File: config.mk
export PLATFORM = ihp-sg13g2
export DESIGN_NAME = cache_ctrl_2way
export DESIGN_NICKNAME = d
export VERILOG_FILES = /design/src/rtl/cache_ctrl_2way.sv
export SDC_FILE = /design/constraint.sdc
export NUM_CORES = 1
export LEC_CHECK = 0
export BUFFER_PORTS_ARGS = -buffer_cell sg13g2_buf_2
export CAP_MARGIN = 25
export CORE_MARGIN = 18
export CORE_UTILIZATION = 28
export CTS_CLUSTER_SIZE = 4
export DETAILED_ROUTE_END_ITERATION = 8
export HOLD_SLACK_MARGIN = 0.02
export PLACE_DENSITY = 0.53
export RECOVER_POWER = 50
export SYNTH_ARGS = -nofsm -noshare
export SYNTH_HDL_FRONTEND = slang
export SYNTH_SLANG_ARGS = --single-unit
File: constraint.sdc
create_clock -name clk -period 6.3 [get_ports clk]
set_clock_uncertainty 0.05 [all_clocks]
set_input_delay 0.315 -clock clk [delete_from_list [all_inputs] [get_ports clk]]
set_output_delay 0.315 -clock clk [all_outputs]
set_load 0.05 [all_outputs]
File: src/rtl/cache_ctrl_2way.sv
// Two-way set-associative cache controller: lookup, hit update, LRU victim choice,
// dirty write-back and refill. Drives the shared set index and all four RAM ports.
module cache_ctrl_2way #(
    parameter int INDEX_BIT          = 10,
    parameter int NUMBER_OF_SETS     = 1000,
    parameter int BLOCK_SIZE_WORDS   = 4,
    parameter int TOTAL_TAG_SIZE_BIT = 23
) (
    input  logic                            clk,
    input  logic                            rst,
    input  logic                            cpu_req_valid,
    output logic                            cpu_req_ready,
    input  logic                            cpu_req_we,
    input  logic [21:0]                     cpu_req_addr,
    input  logic [31:0]                     cpu_req_wdata,
    output logic                            cpu_resp_valid,
    output logic [31:0]                     cpu_resp_rdata,
    output logic                            cpu_resp_hit,
    output logic                            mem_req_valid,
    input  logic                            mem_req_ready,
    output logic                            mem_req_we,
    output logic [19:0]                     mem_req_addr,
    output logic [BLOCK_SIZE_WORDS*32-1:0]  mem_req_wdata,
    input  logic                            mem_resp_valid,
    input  logic [BLOCK_SIZE_WORDS*32-1:0]  mem_resp_rdata,
    output logic [INDEX_BIT-1:0]            ram_addr,
    output logic                            tag0_we,
    output logic                            tag1_we,
    output logic [TOTAL_TAG_SIZE_BIT-1:0]   tag0_wdata,
    output logic [TOTAL_TAG_SIZE_BIT-1:0]   tag1_wdata,
    input  logic [TOTAL_TAG_SIZE_BIT-1:0]   tag0_rdata,
    input  logic [TOTAL_TAG_SIZE_BIT-1:0]   tag1_rdata,
    output logic                            data0_we,
    output logic                            data1_we,
    output logic [BLOCK_SIZE_WORDS*32-1:0]  data0_wdata,
    output logic [BLOCK_SIZE_WORDS*32-1:0]  data1_wdata,
    input  logic [BLOCK_SIZE_WORDS*32-1:0]  data0_rdata,
    input  logic [BLOCK_SIZE_WORDS*32-1:0]  data1_rdata
);
    localparam int BLK_W = BLOCK_SIZE_WORDS * 32;
    localparam int TAG_W = TOTAL_TAG_SIZE_BIT;
    localparam int TV    = TAG_W - 1;
    localparam int TU    = TAG_W - 2;
    localparam int TD    = TAG_W - 3;

    typedef enum logic [2:0] {IDLE, LOOKUP, COMPARE, WB, REFILL, REFILL_WAIT} state_t;

    state_t               state_q, state_d;
    logic                 we_q, we_d;
    logic [21:0]          addr_q, addr_d;
    logic [31:0]          wdata_q, wdata_d;
    logic [INDEX_BIT-1:0] set_q, set_d;
    logic [TAG_W-1:0]     tag0_q, tag0_d, tag1_q, tag1_d;
    logic                 victim_q, victim_d;
    logic                 mreq_valid_q, mreq_valid_d;
    logic                 mreq_we_q, mreq_we_d;
    logic [19:0]          mreq_addr_q, mreq_addr_d;
    logic [BLK_W-1:0]     mreq_wdata_q, mreq_wdata_d;
    logic                 resp_valid_q, resp_valid_d;
    logic [31:0]          resp_rdata_q, resp_rdata_d;
    logic                 resp_hit_q, resp_hit_d;

    function automatic logic [31:0] get_word(input logic [BLK_W-1:0] blk, input logic [1:0] w);
        return blk[(BLOCK_SIZE_WORDS - 1 - int'(w)) * 32 +: 32];
    endfunction

    function automatic logic [BLK_W-1:0] put_word(input logic [BLK_W-1:0] blk, input logic [1:0] w,
                                                  input logic [31:0] d);
        logic [BLK_W-1:0] r;
        r = blk;
        r[(BLOCK_SIZE_WORDS - 1 - int'(w)) * 32 +: 32] = d;
        return r;
    endfunction

    logic             hit0, hit1, hit_way, victim;
    logic [TAG_W-1:0] hit_tag, oth_tag, hit_tag_new, oth_tag_new, vic_tag, fill_tag, keep_tag;
    logic [BLK_W-1:0] hit_data, vic_data, store_blk, fill_blk;
    logic [19:0]      blk_addr;
    logic [1:0]       word;

    assign blk_addr = addr_q[21:2];
    assign word     = addr_q[1:0];
    assign hit0     = tag0_rdata[TV] & (tag0_rdata[19:0] == blk_addr);
    assign hit1     = tag1_rdata[TV] & (tag1_rdata[19:0] == blk_addr);
    assign hit_way  = ~hit0;   // way 0 wins a (should-not-happen) double hit
    assign hit_tag  = hit_way ? tag1_rdata : tag0_rdata;
    assign oth_tag  = hit_way ? tag0_rdata : tag1_rdata;
    assign hit_data = hit_way ? data1_rdata : data0_rdata;
    assign hit_tag_new = {hit_tag[TV], 1'b1, hit_tag[TD] | we_q, hit_tag[TD-1:0]};
    assign oth_tag_new = {oth_tag[TV], 1'b0, oth_tag[TD:0]};
    assign store_blk   = put_word(hit_data, word, wdata_q);

    // Invalid way first (way 0 preferred), else the unused way, else way 0.
    assign victim   = tag0_rdata[TV] & (~tag1_rdata[TV] | (tag0_rdata[TU] & ~tag1_rdata[TU]));
    assign vic_tag  = victim ? tag1_rdata : tag0_rdata;
    assign vic_data = victim ? data1_rdata : data0_rdata;

    assign fill_tag = {1'b1, 1'b1, we_q, blk_addr};
    assign keep_tag = victim_q ? {tag0_q[TV], 1'b0, tag0_q[TD:0]} : {tag1_q[TV], 1'b0, tag1_q[TD:0]};
    assign fill_blk = we_q ? put_word(mem_resp_rdata, word, wdata_q) : mem_resp_rdata;

    always_comb begin
        state_d      = state_q;
        we_d         = we_q;
        addr_d       = addr_q;
        wdata_d      = wdata_q;
        set_d        = set_q;
        tag0_d       = tag0_q;
        tag1_d       = tag1_q;
        victim_d     = victim_q;
        mreq_valid_d = mreq_valid_q;
        mreq_we_d    = mreq_we_q;
        mreq_addr_d  = mreq_addr_q;
        mreq_wdata_d = mreq_wdata_q;
        resp_valid_d = 1'b0;
        resp_rdata_d = resp_rdata_q;
        resp_hit_d   = resp_hit_q;
        tag0_we      = 1'b0;
        tag1_we      = 1'b0;
        tag0_wdata   = '0;
        tag1_wdata   = '0;
        data0_we     = 1'b0;
        data1_we     = 1'b0;
        data0_wdata  = '0;
        data1_wdata  = '0;
        case (state_q)
            IDLE: if (cpu_req_valid) begin
                we_d    = cpu_req_we;
                addr_d  = cpu_req_addr;
                wdata_d = cpu_req_wdata;
                set_d   = INDEX_BIT'(32'(cpu_req_addr[21:2]) % NUMBER_OF_SETS);
                state_d = LOOKUP;
            end
            LOOKUP: state_d = COMPARE;
            COMPARE: begin
                tag0_d = tag0_rdata;
                tag1_d = tag1_rdata;
                if (hit0 | hit1) begin
                    tag0_we    = 1'b1;
                    tag1_we    = 1'b1;
                    tag0_wdata = hit_way ? oth_tag_new : hit_tag_new;
                    tag1_wdata = hit_way ? hit_tag_new : oth_tag_new;
                    data0_we   = we_q & ~hit_way;
                    data1_we   = we_q & hit_way;
                    data0_wdata = store_blk;
                    data1_wdata = store_blk;
                    resp_valid_d = 1'b1;
                    resp_hit_d   = 1'b1;
                    resp_rdata_d = we_q ? 32'd0 : get_word(hit_data, word);
                    state_d      = IDLE;
                end else begin
                    victim_d     = victim;
                    mreq_valid_d = 1'b1;
                    if (vic_tag[TV] & vic_tag[TD]) begin
                        mreq_we_d    = 1'b1;
                        mreq_addr_d  = vic_tag[19:0];
                        mreq_wdata_d = vic_data;
                        state_d      = WB;
                    end else begin
                        mreq_we_d    = 1'b0;
                        mreq_addr_d  = blk_addr;
                        mreq_wdata_d = '0;
                        state_d      = REFILL;
                    end
                end
            end
            WB: if (mem_req_ready) begin
                mreq_we_d    = 1'b0;
                mreq_addr_d  = blk_addr;
                mreq_wdata_d = '0;
                state_d      = REFILL;
            end
            REFILL: if (mem_req_ready) begin
                mreq_valid_d = 1'b0;
                state_d      = REFILL_WAIT;
            end
            REFILL_WAIT: if (mem_resp_valid) begin
                tag0_we     = 1'b1;
                tag1_we     = 1'b1;
                tag0_wdata  = victim_q ? keep_tag : fill_tag;
                tag1_wdata  = victim_q ? fill_tag : keep_tag;
                data0_we    = ~victim_q;
                data1_we    = victim_q;
                data0_wdata = fill_blk;
                data1_wdata = fill_blk;
                resp_valid_d = 1'b1;
                resp_hit_d   = 1'b0;
                resp_rdata_d = we_q ? 32'd0 : get_word(mem_resp_rdata, word);
                state_d      = IDLE;
            end
            default: state_d = IDLE;
        endcase
    end

    always_ff @(posedge clk or posedge rst) begin
        if (rst) begin
            state_q      <= IDLE;
            we_q         <= 1'b0;
            addr_q       <= '0;
            wdata_q      <= '0;
            set_q        <= '0;
            tag0_q       <= '0;
            tag1_q       <= '0;
            victim_q     <= 1'b0;
            mreq_valid_q <= 1'b0;
            mreq_we_q    <= 1'b0;
            mreq_addr_q  <= '0;
            mreq_wdata_q <= '0;
            resp_valid_q <= 1'b0;
            resp_rdata_q <= '0;
            resp_hit_q   <= 1'b0;
        end else begin
            state_q      <= state_d;
            we_q         <= we_d;
            addr_q       <= addr_d;
            wdata_q      <= wdata_d;
            set_q        <= set_d;
            tag0_q       <= tag0_d;
            tag1_q       <= tag1_d;
            victim_q     <= victim_d;
            mreq_valid_q <= mreq_valid_d;
            mreq_we_q    <= mreq_we_d;
            mreq_addr_q  <= mreq_addr_d;
            mreq_wdata_q <= mreq_wdata_d;
            resp_valid_q <= resp_valid_d;
            resp_rdata_q <= resp_rdata_d;
            resp_hit_q   <= resp_hit_d;
        end
    end

    assign cpu_req_ready  = (state_q == IDLE);
    assign cpu_resp_valid = resp_valid_q;
    assign cpu_resp_rdata = resp_rdata_q;
    assign cpu_resp_hit   = resp_hit_q;
    assign mem_req_valid  = mreq_valid_q;
    assign mem_req_we     = mreq_we_q;
    assign mem_req_addr   = mreq_addr_q;
    assign mem_req_wdata  = mreq_wdata_q;
    assign ram_addr       = set_q;

endmodule

# Word-level counts from Yosys, hierarchy flattened
# Index checks and enable logic that the tools add are counted.
# W data, S select, Z words.
classes:
  n_addsub: 2
  div_mod_pow: 1
  eq_ne: 13
  shift: 4
  muxes: 60
  bitwise_logic: 15
  n_reduce_logical: 10
op_table:
  columns: ["cell", "n"]
  rows:
  - ["$mux W128", 8]
  - ["$pmux W128 S2", 2]
  - ["$mux W23", 12]
  - ["$bwmux W128", 2]
  - ["$shiftx A128 B8 Y32", 2]
  - ["$mux W32", 4]
  - ["$shift A32 B33 Y128 const A", 1]
  - ["$shiftx A32 B33 Y128", 1]
  - ["$pmux W23 S2", 2]
  - ["$pmux W32 S2", 1]
  - ["$mux W20", 3]
  - ["$eq A20 B20 Y1", 2]
  - ["$pmux W20 S2", 1]
  - ["$neg A8 Y33", 1]
  - ["$mod A20 B10 Y32 const B", 1]
  - ["$mux W3", 6]
  - ["$pmux W3 S6", 1]
  - ["$mux W1", 12]
  - ["$ne A2 B2 Y1 const B", 6]
  - ["$pmux W1 S2", 6]
  - ["$reduce_and A3 Y1", 3]
  - ["$and A1 B1 Y1", 7]
  - ["$eq A3 B2 Y1 const B", 2]
  - ["$eq A3 B3 Y1 const B", 2]
  - ["8 further kinds", 17]
word_totals:
  reg_bits: 299
  input_bits: 490
  output_inout_bits: 501
  wordCells: 120

# Longest topological paths before layout
# Gate-level depths: netlist (run 1).
depth:
  word_depth: 9
  depth_mapped: 46
  depth_no_buf: 26

# Worst setup path after synthesis (run 1)
# OpenSTA, ideal clock, no wires.
synth_path:
  path_type: "in2reg"
  startpoint: "input cpu_req_addr[14]"
  endpoint: "register set_q[7] (netlist: ram_addr[7])"
  setup_ps: 121
  t_arrival_ps: 5071
  required_time_ps: 6129
  slack_ps: 1059
  stages: 45
  n_path_buf: 19
  path_cell_list: "buf_8 -> o21ai_1 -> buf_8 -> a21o_2 -> a221oi_1 -> buf_4 -> nand3b_1 -> a221oi_1 -> buf_4 -> nand4_1 -> buf_4 -> a22oi_1 -> buf_4 -> and4_1 -> buf_8 -> a21oi_2 -> buf_8 -> a221oi_1 -> (+9 left out) -> buf_4 -> or4_1 -> buf_8 -> nand3_1 -> buf_4 -> a221oi_1 -> buf_4 -> nand3b_1 -> buf_4 -> a21oi_2 -> buf_8 -> or4_1 -> a221oi_1 -> buf_2 -> nor2_2 -> nor3_2 -> xnor2_1 -> mux2_1"
synth_via:
  elab_chain_len: 1
synth_lines:
  columns: ["item", "line", "rtl"]
  rows:
  - ["start, declared", "14", "input logic [21:0] cpu_req_addr,"]
  - ["$mod A20 B10 Y32", "131", "set_d = INDEX_BIT'(32'(cpu_req_addr[21:2]) % NUMBER_OF_SETS);"]
  - ["end signal, assigned", "217", "set_q <= set_d;"]
  - ["end, declared", "52", "logic [INDEX_BIT-1:0] set_q, set_d;"]
# No other way between the ends.
# A chain may end at the register's enable or synchronous reset.

# Worst setup path in the final report (run 1)
layout_path:
  startpoint: "input cpu_req_addr[16]"
  endpoint: "register set_q[7] (netlist: ram_addr[7])"
# The elaborated chain is that of the path after synthesis.

==> impl_metrics.json, run 1 <==
{
  "taps": 0,
  "vias": 32560,
  "wl_per_cell_um": 48.60,
  "syn_avg_cell_area_um2": 13.34,
  "netlist_instances": 3724,
  "max-cap-violations": 0,
  "clock_latency_ns": 0.35,
  "dp.final_hpwl_um": 201300,
  "finalNonFillerCells": 4753,
  "critPathLaunchType": "primary input",
  "dp.cells": 4652,
  "syn_to_final_growth_pct": 24.32,
  "total_leakage_power_nw": 7459,
  "hold_path.class": "in2reg",
  "violations": "max-fanout violations",
  "crit_top_cell": "buf_1",
  "cp_slowest_cell": "a221oi_1",
  "drc": 0,
  "start_util_pct": 28.16,
  "grt_max_degree": 17,
  "drv_fanout": 1,
  "ir_drop_mv": 9.175,
  "yosys-top-cells-count": "527 x buf_1, 517 x nand2_1, 408 x a21oi_1, 365 x o21ai_1, 294 x dfrbpq_1",
  "rows": 111,
  "netlist.area_leader.share_pct": 29.00,
  "wl_metal3_um": 98590,
  "drt_pre_antenna_iters": 5,
  "hold_path_startpoint": "cpu_req_wdata[2]",
  "p_per_area_nw_per_um2": 213.0,
  "wl_metal4_um": 14070,
  "pre_cts_slack_ns": 0.4745,
  "crit_fanout": 8,
  "cpLargestDelayFamily": "simple AND/OR/NAND/NOR gates",
  "htree_levels": 4,
  "gp_congestion": 0.6049,
  "antenna_found_initial": 10,
  "wl_metal2_um": 117400,
  "cts_inserted_buffers": 91,
  "grt_pass1_wl_um": 304500,
  "ys_seq_area_share_pct": 29.00,
  "slowest_delay_ns": 0.26,
  "cts.clk_slew.worst_paths_ns": 0.02,
  "setup_viol": 0,
  "synth-seq-cells": 294,
  "yosys_warnings": 1,
  "crit_type": "in2reg",
  "nets": 5236,
  "clock_tree.root_cell": "buf_16",
  "grt_pass1_vias": 31260,
  "fin_crit_sh_pct": 89.27,
  "vias_per_cell": 6.851,
  "setup_tns_ns": 0,
  "ant_nets": 0,
  "yosysTopAreaCell": "dfrbpq_1",
  "ys_types": 40,
  "hold_viol": 0,
  "die-height_um": 457.2,
  "slew_viol_final": 0,
  "cts.sinks": 294,
  "synth_area_leaders": "dfrbpq_1 29%, mux2_1 10%, buf_1 7.7%, nand2_1 7.6%, a21oi_1 7.5%",
  "cts_tree": "done",
  "power_mw": 13.15,
  "outcome": "complete, but fails checks",
  "ctsResizeCount": 0,
  "tightest_slew_ns": 0.8019,
  "crit_start": "cpu_req_addr[16]",
  "drive_gt1_share_pct": 19.49,
  "fin_crit_ns": 5.624,
  "setup_slack_ns": 0.6758,
  "crit_buf_inv": 8,
  "yosysMostFrequentCell": "buf_1",
  "worstSetupEndpointType": "flop",
  "grt_overflow_total": 0,
  "track_usage_pct": 13.67,
  "dieArea_um2": 209000,
  "reg2reg_from": "addr_q[7]",
  "worstPathRequired_ns": 6.47,
  "synthFlopType": "dfrbpq_1",
  "die_w_um": 457.2,
  "io_buffer_count": 990,
  "cp.arrival_ns": 5.80,
  "rsz0062_at_grt": "false",
  "core_um2": 176400,
  "boundaryPins": 991,
  "slew_headroom_pct": 68.02,
  "wl_um": 231000,
  "drtIter0Drc": 2851,
  "syn_area_um2": 49670,
  "cts_buffer_depth": 3,
  "max_freq_mhz": 177.8,
  "fin_hold_ws_ns": 0.1108,
  "synth_fp_nets": 4214
}
## cell families after synthesis
logic type                synth area share, %
xor gates and xnor gates                1.812
and+or+nand+nor                         22.61
buffers and inverters                   11.00
AOI/OAI and AO/OA                       20.41
muxes                                   15.17
DFF                                     29.00
## worst register-to-register path, stage delays in order, from the launching register on
cell	delay (ns)
dfrbpq_1	0.29
xnor2_1	0.25
nand4_1	0.17
nor4_1	0.48
nand4_1	0.81
buf_1	0.28
buf_1	0.21
buf_1	0.19
buf_1	0.20
buf_1	0.19
buf_1	0.17
buf_1	0.15
mux4_1	0.27
nand2b_1	0.08
nand3_1	0.06
o21ai_1	0.10
o21ai_1	0.12
o21ai_1	0.08
inv_1	0.03
## registers in the layout, indices dropped and copies added, names as in the netlist, 3 cells and up
signal	count
addr_q	22
wdata_q	32
mem_req_wdata	128
state_q	3
tag1_q	22
ram_addr	7
cpu_resp_rdata	32
tag0_q	22
mem_req_addr	20
## stage by stage
step           cell area [um2]  util (%)
4_1_cts                  62090     35.20
3_3_place_gp             57670     32.69
6_report                 61750     35.00
5_1_grt                  61740     35.00
3_5_place_dp             57670     32.69
2_1_floorplan            49670         -
## layer usage
layer   vias up  part of all wire [%]  global-route usage (%)
Metal5        -                  0.41                  0.1761
Metal4       41                   6.1                  0.8877
Metal3     1545                    43                   20.97
Metal2    15860                    51                   33.97
Metal1    15120                     -                       -
## layout by cell type, fill, tap and decap left out, drive strengths merged, types with 2 or more instances in the layout
master     count
xnor2         49
nor2b        149
or3           13
nand2b        74
and3          14
mux2         281
and4           7
nand4         28
nor2          75
antennanp      2
o21ai        365
a22oi         60
or4            9
dfrbpq       294
nor3         154
buf         1622
and2          20
nand3b        39
nand3        165
xor2          13
a221oi        32
inv          104
mux4          64
or2           13
a21oi        415
a21o         150
nand2        519
nor4          22
## final cells by class
class | instances | area (um2)
fillers | 11980 | 114700
repair buffers | 1526 | 12560
clock buffers | 97 | 4400
flip-flops and latches | 294 | 14400
inverters | 103 | 566.1
diodes | 2 | 10.89
multi-input cells | 2730 | 29810
clock inverters | 1 | 7.258
## repair_timing
item,in CTS,in global routing
hold buffers,1,0
setup buffers,0,0
endpoints found under the setup margin,0,0
hold endpoints to repair,1,0
## power by group
group	internal (mW)	switching [mW]
Sequential	3.58	0.394
Combinational	2.12	3.92
Clock	2.23	0.914
Total	7.92	5.22
## worst paths after layout
| kind | to | slack [ns] | cells past startpoint |
|---|---|---|---|
| max | ram_addr[7] | 0.68 | 34 |
| min | wdata_q[2] | 0.11 | 2 |
| max reg2reg | cpu_resp_rdata[18] | 2.02 | 18 |
| min reg2reg | mem_req_we | 0.24 | 2 |
| max in group asynchronous | mem_req_wdata[41] | 4.21 | 9 |
| min in group asynchronous | state_q[0] | 0.43 | 3 |
Note: power is estimated with default switching activity, not from simulation.
==> inputs of run 2 (changes only) <==
PLACE_DENSITY = default   (was 0.53)
==> run 2 against run 1 <==
  * The flow still finishes with violations (max-fanout violations)
  * Power down 0.42%
  * Register-to-register slack improved by 0.58 ns
  * Non-clock buffer count shrank 23
  * Critical path depth down 1
  * Combinational power is essentially flat
  * Critical path type unchanged
  * Highest routed layer unchanged
==> impl_metrics.json, run 2 (synthesis gave the netlist of run 1 again) <==
{
  "ir_drop_mv": 4.340,
  "fin_hold_ws_ns": 0.1148,
  "dieArea_um2": 209000,
  "drtIter0Drc": 3748,
  "multi_input_area_um2": 29810,
  "power.switching_mw": 5.215,
  "clock_tree.root_cell": "buf_16",
  "p_int_mw": 7.876,
  "outcome": "complete, but fails checks",
  "total_leakage_power_nw": 7504,
  "setup_slack_ns": 0.3940,
  "clock_latency_ns": 0.34,
  "reg2reg_from": "addr_q[20]",
  "fin_crit_ns": 5.906,
  "placed_cell_area_um2": 57370,
  "crit_top_cell": "buf_1",
  "grt_overflow_total": 0,
  "taps": 0,
  "cts_buffer_depth": 3,
  "max_freq_mhz": 169.3,
  "die-height_um": 457.2,
  "wl_um": 231500,
  "seq_area_um2": 14400,
  "drv_fanout": 2,
  "violations": "max-fanout violations",
  "rsz0062_at_grt": "false",
  "cts_tree": "done",
  "worstPathRequired_ns": 6.46,
  "slew_viol_final": 0,
  "power_mw": 13.10,
  "cp.arrival_ns": 6.07,
  "drive_gt1_share_pct": 19.48,
  "largest_reg_flops": 128,
  "critPathLaunchType": "primary input",
  "seqPwrFrac_pct": 30.3,
  "nets": 5213,
  "pre_cts_slack_ns": -0.02792,
  "cts_inserted_buffers": 91,
  "cp_slowest_cell": "a221oi_1",
  "finalNonFillerCells": 4736,
  "drt_pre_antenna_iters": 5,
  "slowest_delay_ns": 0.31,
  "die_w_um": 457.2,
  "rr_worst_depth": 19,
  "syn_to_final_growth_pct": 24.05,
  "slew_headroom_pct": 72.47,
  "hold_path.class": "in2reg",
  "worstSetupEndpointType": "flop",
  "fin_crit_sh_pct": 93.75,
  "ant_nets": 0,
  "final_common_cell": "buf_2",
  "htree_levels": 4,
  "r2r-end": "cpu_resp_rdata[16]",
  "track_usage_pct": 13.70,
  "core_um2": 176400,
  "rows": 111,
  "drc": 0,
  "antenna_found_initial": 19,
  "max-cap-violations": 0,
  "io_buffer_count": 990,
  "r2r_slack_ns": 2.60,
  "grt_pass1_wl_um": 304700,
  "gp_congestion": 0.6243,
  "final_util_pct": 34.93,
  "combPwrFrac_pct": 45.8,
  "p_clk_share_pct": 23.9,
  "final_area_um2": 61620,
  "hold_viol": 0,
  "final_cell_mix": "799 x buf_2, 700 x buf_1, 517 x nand2_1",
  "p_per_area_nw_per_um2": 212.6,
  "whs_endpoint": "wdata_q[9]",
  "dp.cells": 4615,
  "setup_viol": 0,
  "n_fill_cell": 11780,
  "boundaryPins": 991,
  "crit_type": "in2reg",
  "setup_tns_ns": 0,
  "cts.sinks": 294,
  "wl_per_cell_um": 48.87,
  "start_util_pct": 28.16,
  "p_sw_share_pct": 39.81,
  "dp.final_hpwl_um": 203000,
  "grt_max_degree": 17,
  "worstHoldPathCells": 2,
  "tightest_slew_ns": 0.6903,
  "crit_fanout": 8,
  "grt_pass1_vias": 30770,
  "vias": 33330,
  "vias_per_cell": 7.037,
  "cts.clk_slew.worst_paths_ns": 0.02,
  "hold_path_startpoint": "cpu_req_wdata[9]"
}
[run 2: cell count changes in the layout (fill, tap and decap cells not counted)]
cell | before | now
buf_2 | 803 | 799
dlygate4sd3_1 | 1 | 4
buf_8 | 1 | 0
antennanp | 2 | 8
buf_1 | 721 | 700
[run 2: cell type report]
| class | count | area share [%] |
|---|---|---|
| diodes | 8 | 0.07067 |
| clock buffers | 97 | 7.140 |
| clock inverters | 1 | 0.01178 |
| inverters | 103 | 0.9187 |
| multi-input cells | 2730 | 48.37 |
| flip-flops and latches | 294 | 23.37 |
| repair buffers | 1503 | 20.11 |
[run 2: how the worst max path moves through the flow]
stage / start / to
2_1_floorplan: rst / addr_q[0]
3_3_place_gp: cpu_req_addr[16] / ram_addr[4]
3_5_place_dp: cpu_req_addr[16] / ram_addr[4]
4_1_cts: cpu_req_addr[16] / ram_addr[4]
5_1_grt: cpu_req_addr[19] / ram_addr[4]
6_report: cpu_req_addr[19] / ram_addr[4]
[run 2: timing repair]
| item | 4_1_cts | 5_1_grt |
|---|---|---|
| hold buffers | 0 | 4 |
| setup buffers | 0 | 11 |
| endpoints found under the setup margin | 0 | 7 |
| resized for setup | 0 | 0 |
| endpoints found under the hold margin | 0 | 4 |
[run 2: layer usage]
layer	vias to the layer above	routed length, um	track usage (%)
Metal1	15080	-	-
Metal2	16040	113900	34.65
Metal3	2141	92950	19.54
Metal4	66	23840	2.127
Metal5	-	802	0.1519
[run 2: power by group through the flow]
stage	clock network (mW)	registers [mW]	logic [mW]
floorplan	0	4.48	3.63
global placement	0	3.96	5.97
detailed placement	0	3.97	6.01
CTS	3.13	3.96	6.03
global route	3.22	4.02	6.39
finish	3.13	3.97	6.00
[run 2: worst max-delay path, delay by kind of cell]
family / cells / cell delay, ns
AOI/OAI and AO/OA: 14 / 2.45
and+or+nand+nor: 9 / 1.93
buffers and inverters: 9 / 1.26
xor gates and xnor gates: 1 / 0.11
==> inputs of run 3 (changes only) <==
PLACE_DENSITY = 0.44   (was default)
==> run 3 against run 2 <==
  * The run still ends with max-fanout violations unresolved
  * Register-to-register slack got worse by 0.03 ns
  * Critical endpoint is now ram_addr[6]
  * Final cell count increased by 0.15%
  * Flip-flop and latch count unchanged
  * Largest power group unchanged
  * Combinational power decreased by 1%
  * Die area unchanged
  * Wire length decreased by 1.7%
  * Sequential share of layout area about the same
  * Fmax increased by 5.1%
  * Critical path type unchanged
  * Clock power about the same
==> impl_metrics.json, run 3 (synthesis gave the netlist of run 1 again) <==
{
  "outcome": "complete, but fails checks",
  "violations": "max-fanout violations",
  "rr_worst_depth": 18,
  "clock_latency_ns": 0.35,
  "p_int_mw": 7.888,
  "dieArea_um2": 209000,
  "drt_pre_antenna_iters": 5,
  "rsz0062_at_grt": "false",
  "max_freq_mhz": 177.9,
  "antenna_found_initial": 17,
  "cts_tree": "done",
  "grt_pass1_wl_um": 302200,
  "power_mw": 13.00,
  "cts.clk_slew.worst_paths_ns": 0.02,
  "die_w_um": 457.2,
  "wl_um": 227400,
  "vias_per_cell": 6.713,
  "ctsResizeCount": 0,
  "cp_slowest_cell": "and4_1",
  "cts.sinks": 294,
  "combPwrFrac_pct": 45.6,
  "largest_reg_flops": 128,
  "final_util_pct": 35.00,
  "vias": 31840,
  "clock_tree.root_cell": "buf_16",
  "die-height_um": 457.2,
  "worstHoldPathCells": 2,
  "wl_per_cell_um": 47.95,
  "cts_setup_buffers": 0,
  "final_common_cell": "buf_2",
  "grt_max_degree": 17,
  "boundaryPins": 991,
  "p_sw_share_pct": 39.26,
  "crit_fanout": 8,
  "nets": 5227,
  "reg2reg_from": "addr_q[3]",
  "crit_start": "cpu_req_addr[14]",
  "drv_fanout": 1,
  "start_util_pct": 28.16,
  "crit_buf_inv": 8,
  "r2r_slack_ns": 2.57,
  "hold_viol": 0,
  "grt_overflow_total": 0,
  "r2r-end": "cpu_resp_rdata[16]",
  "tightest_slew_ns": 0.6437,
  "rows": 111,
  "htree_levels": 4,
  "total_leakage_power_nw": 7456,
  "worstSetupEndpointType": "flop",
  "n_fill_cell": 12010,
  "grt_pass1_vias": 31470,
  "hold_path.class": "in2reg",
  "cp.arrival_ns": 5.79,
  "cts_buffer_depth": 3,
  "syn_to_final_growth_pct": 24.31,
  "fin_crit_ns": 5.621,
  "drtIter0Drc": 2569,
  "p_per_area_nw_per_um2": 210.5,
  "track_usage_pct": 13.52,
  "max-cap-violations": 0,
  "gp_congestion": 0.6089,
  "final_cell_mix": "796 x buf_2, 709 x buf_1, 517 x nand2_1",
  "ir_drop_mv": 3.305,
  "cpLargestDelayFamily": "simple AND/OR/NAND/NOR gates",
  "taps": 0,
  "slowest_delay_ns": 0.33,
  "whs_endpoint": "wdata_q[0]",
  "crit_type": "in2reg",
  "p_clk_share_pct": 23.9,
  "setup_viol": 0,
  "hold_path_startpoint": "cpu_req_wdata[0]",
  "drc": 0,
  "slew_viol_final": 0,
  "setup_tns_ns": 0,
  "core_um2": 176400,
  "cts_inserted_buffers": 91,
  "power.switching_mw": 5.103,
  "fin_crit_sh_pct": 89.23,
  "drive_gt1_share_pct": 19.38,
  "fin_hold_ws_ns": 0.1137,
  "slew_headroom_pct": 74.33,
  "crit_top_cell": "buf_1",
  "ctsHoldBuffers": 9,
  "io_buffer_count": 990,
  "ant_nets": 0,
  "seqPwrFrac_pct": 30.5,
  "worstPathRequired_ns": 6.47,
  "critPathLaunchType": "primary input",
  "dp.final_hpwl_um": 199900
}
run 3: cell count changes in the layout (fill, tap and decap cells not counted), sizes merged:
cell         change
antennanp        -7
buf              +7
dlygate4sd3      +7
run 3: worst max path at each step:
stage / depth (start not counted) / endpoint / slack [ns]
floorplan: 1 / addr_q[0] / 0.77
finish: 34 / ram_addr[6] / 0.68
detailed placement: 35 / ram_addr[9] / 0.41
CTS: 35 / ram_addr[9] / 0.85
global placement: 36 / ram_addr[7] / 0.50
global route: 35 / ram_addr[6] / 0.20
run 3: layout make-up:
cell class	count	area [um2]	area share [%]
inverters	103	566.1	0.9168
clock inverters	1	7.258	0.01175
diodes	1	5.443	0.008815
flip-flops and latches	294	14400	23.32
multi-input cells	2730	29810	48.27
clock buffers	97	4400	7.125
repair buffers	1517	12560	20.34
run 3: worst register-to-register path, stage by stage, from the launching register on:
cell      delay (ns)
dfrbpq_1        0.30
xnor2_1         0.20
nand4_1         0.21
nor4_1          0.31
nand4_1         0.39
buf_1           0.29
buf_1           0.15
buf_1           0.19
buf_1           0.19
buf_1           0.17
buf_1           0.19
buf_1           0.20
mux4_1          0.28
nand2b_1        0.08
nand3_1         0.05
o21ai_1         0.13
o21ai_1         0.14
o21ai_1         0.07
inv_1           0.03
run 3: per-stage QoR:
stage / area [um2] / cells / setup slack (ns)
after floorplan: 49670 / 3724 / 0.7679
after global placement: 57510 / 4633 / 0.4990
after detailed placement: 57510 / 4633 / 0.4075
after CTS: 62070 / 4740 / 0.8524
after global routing: 61740 / 4742 / 0.2016
final: 61750 / 4743 / 0.6786
run 3: power by group through the flow:
stage / clock (mW) / sequential (mW) / combinational [mW]
5_1_grt: 3.22 / 4.04 / 6.36
4_1_cts: 3.12 / 3.98 / 5.99
6_report: 3.11 / 3.96 / 5.93
2_1_floorplan: 0 / 4.48 / 3.63
3_5_place_dp: 0 / 3.99 / 5.97
3_3_place_gp: 0 / 3.99 / 5.99
run 3: routing by layer:
metal,GRT usage (%),vias up,routed length [um]
Metal4,0.1192,46,9118
Metal2,33.40,15680,117800
Metal3,21.63,1026,99960
Metal1,-,15090,-
Metal5,0.02423,-,557
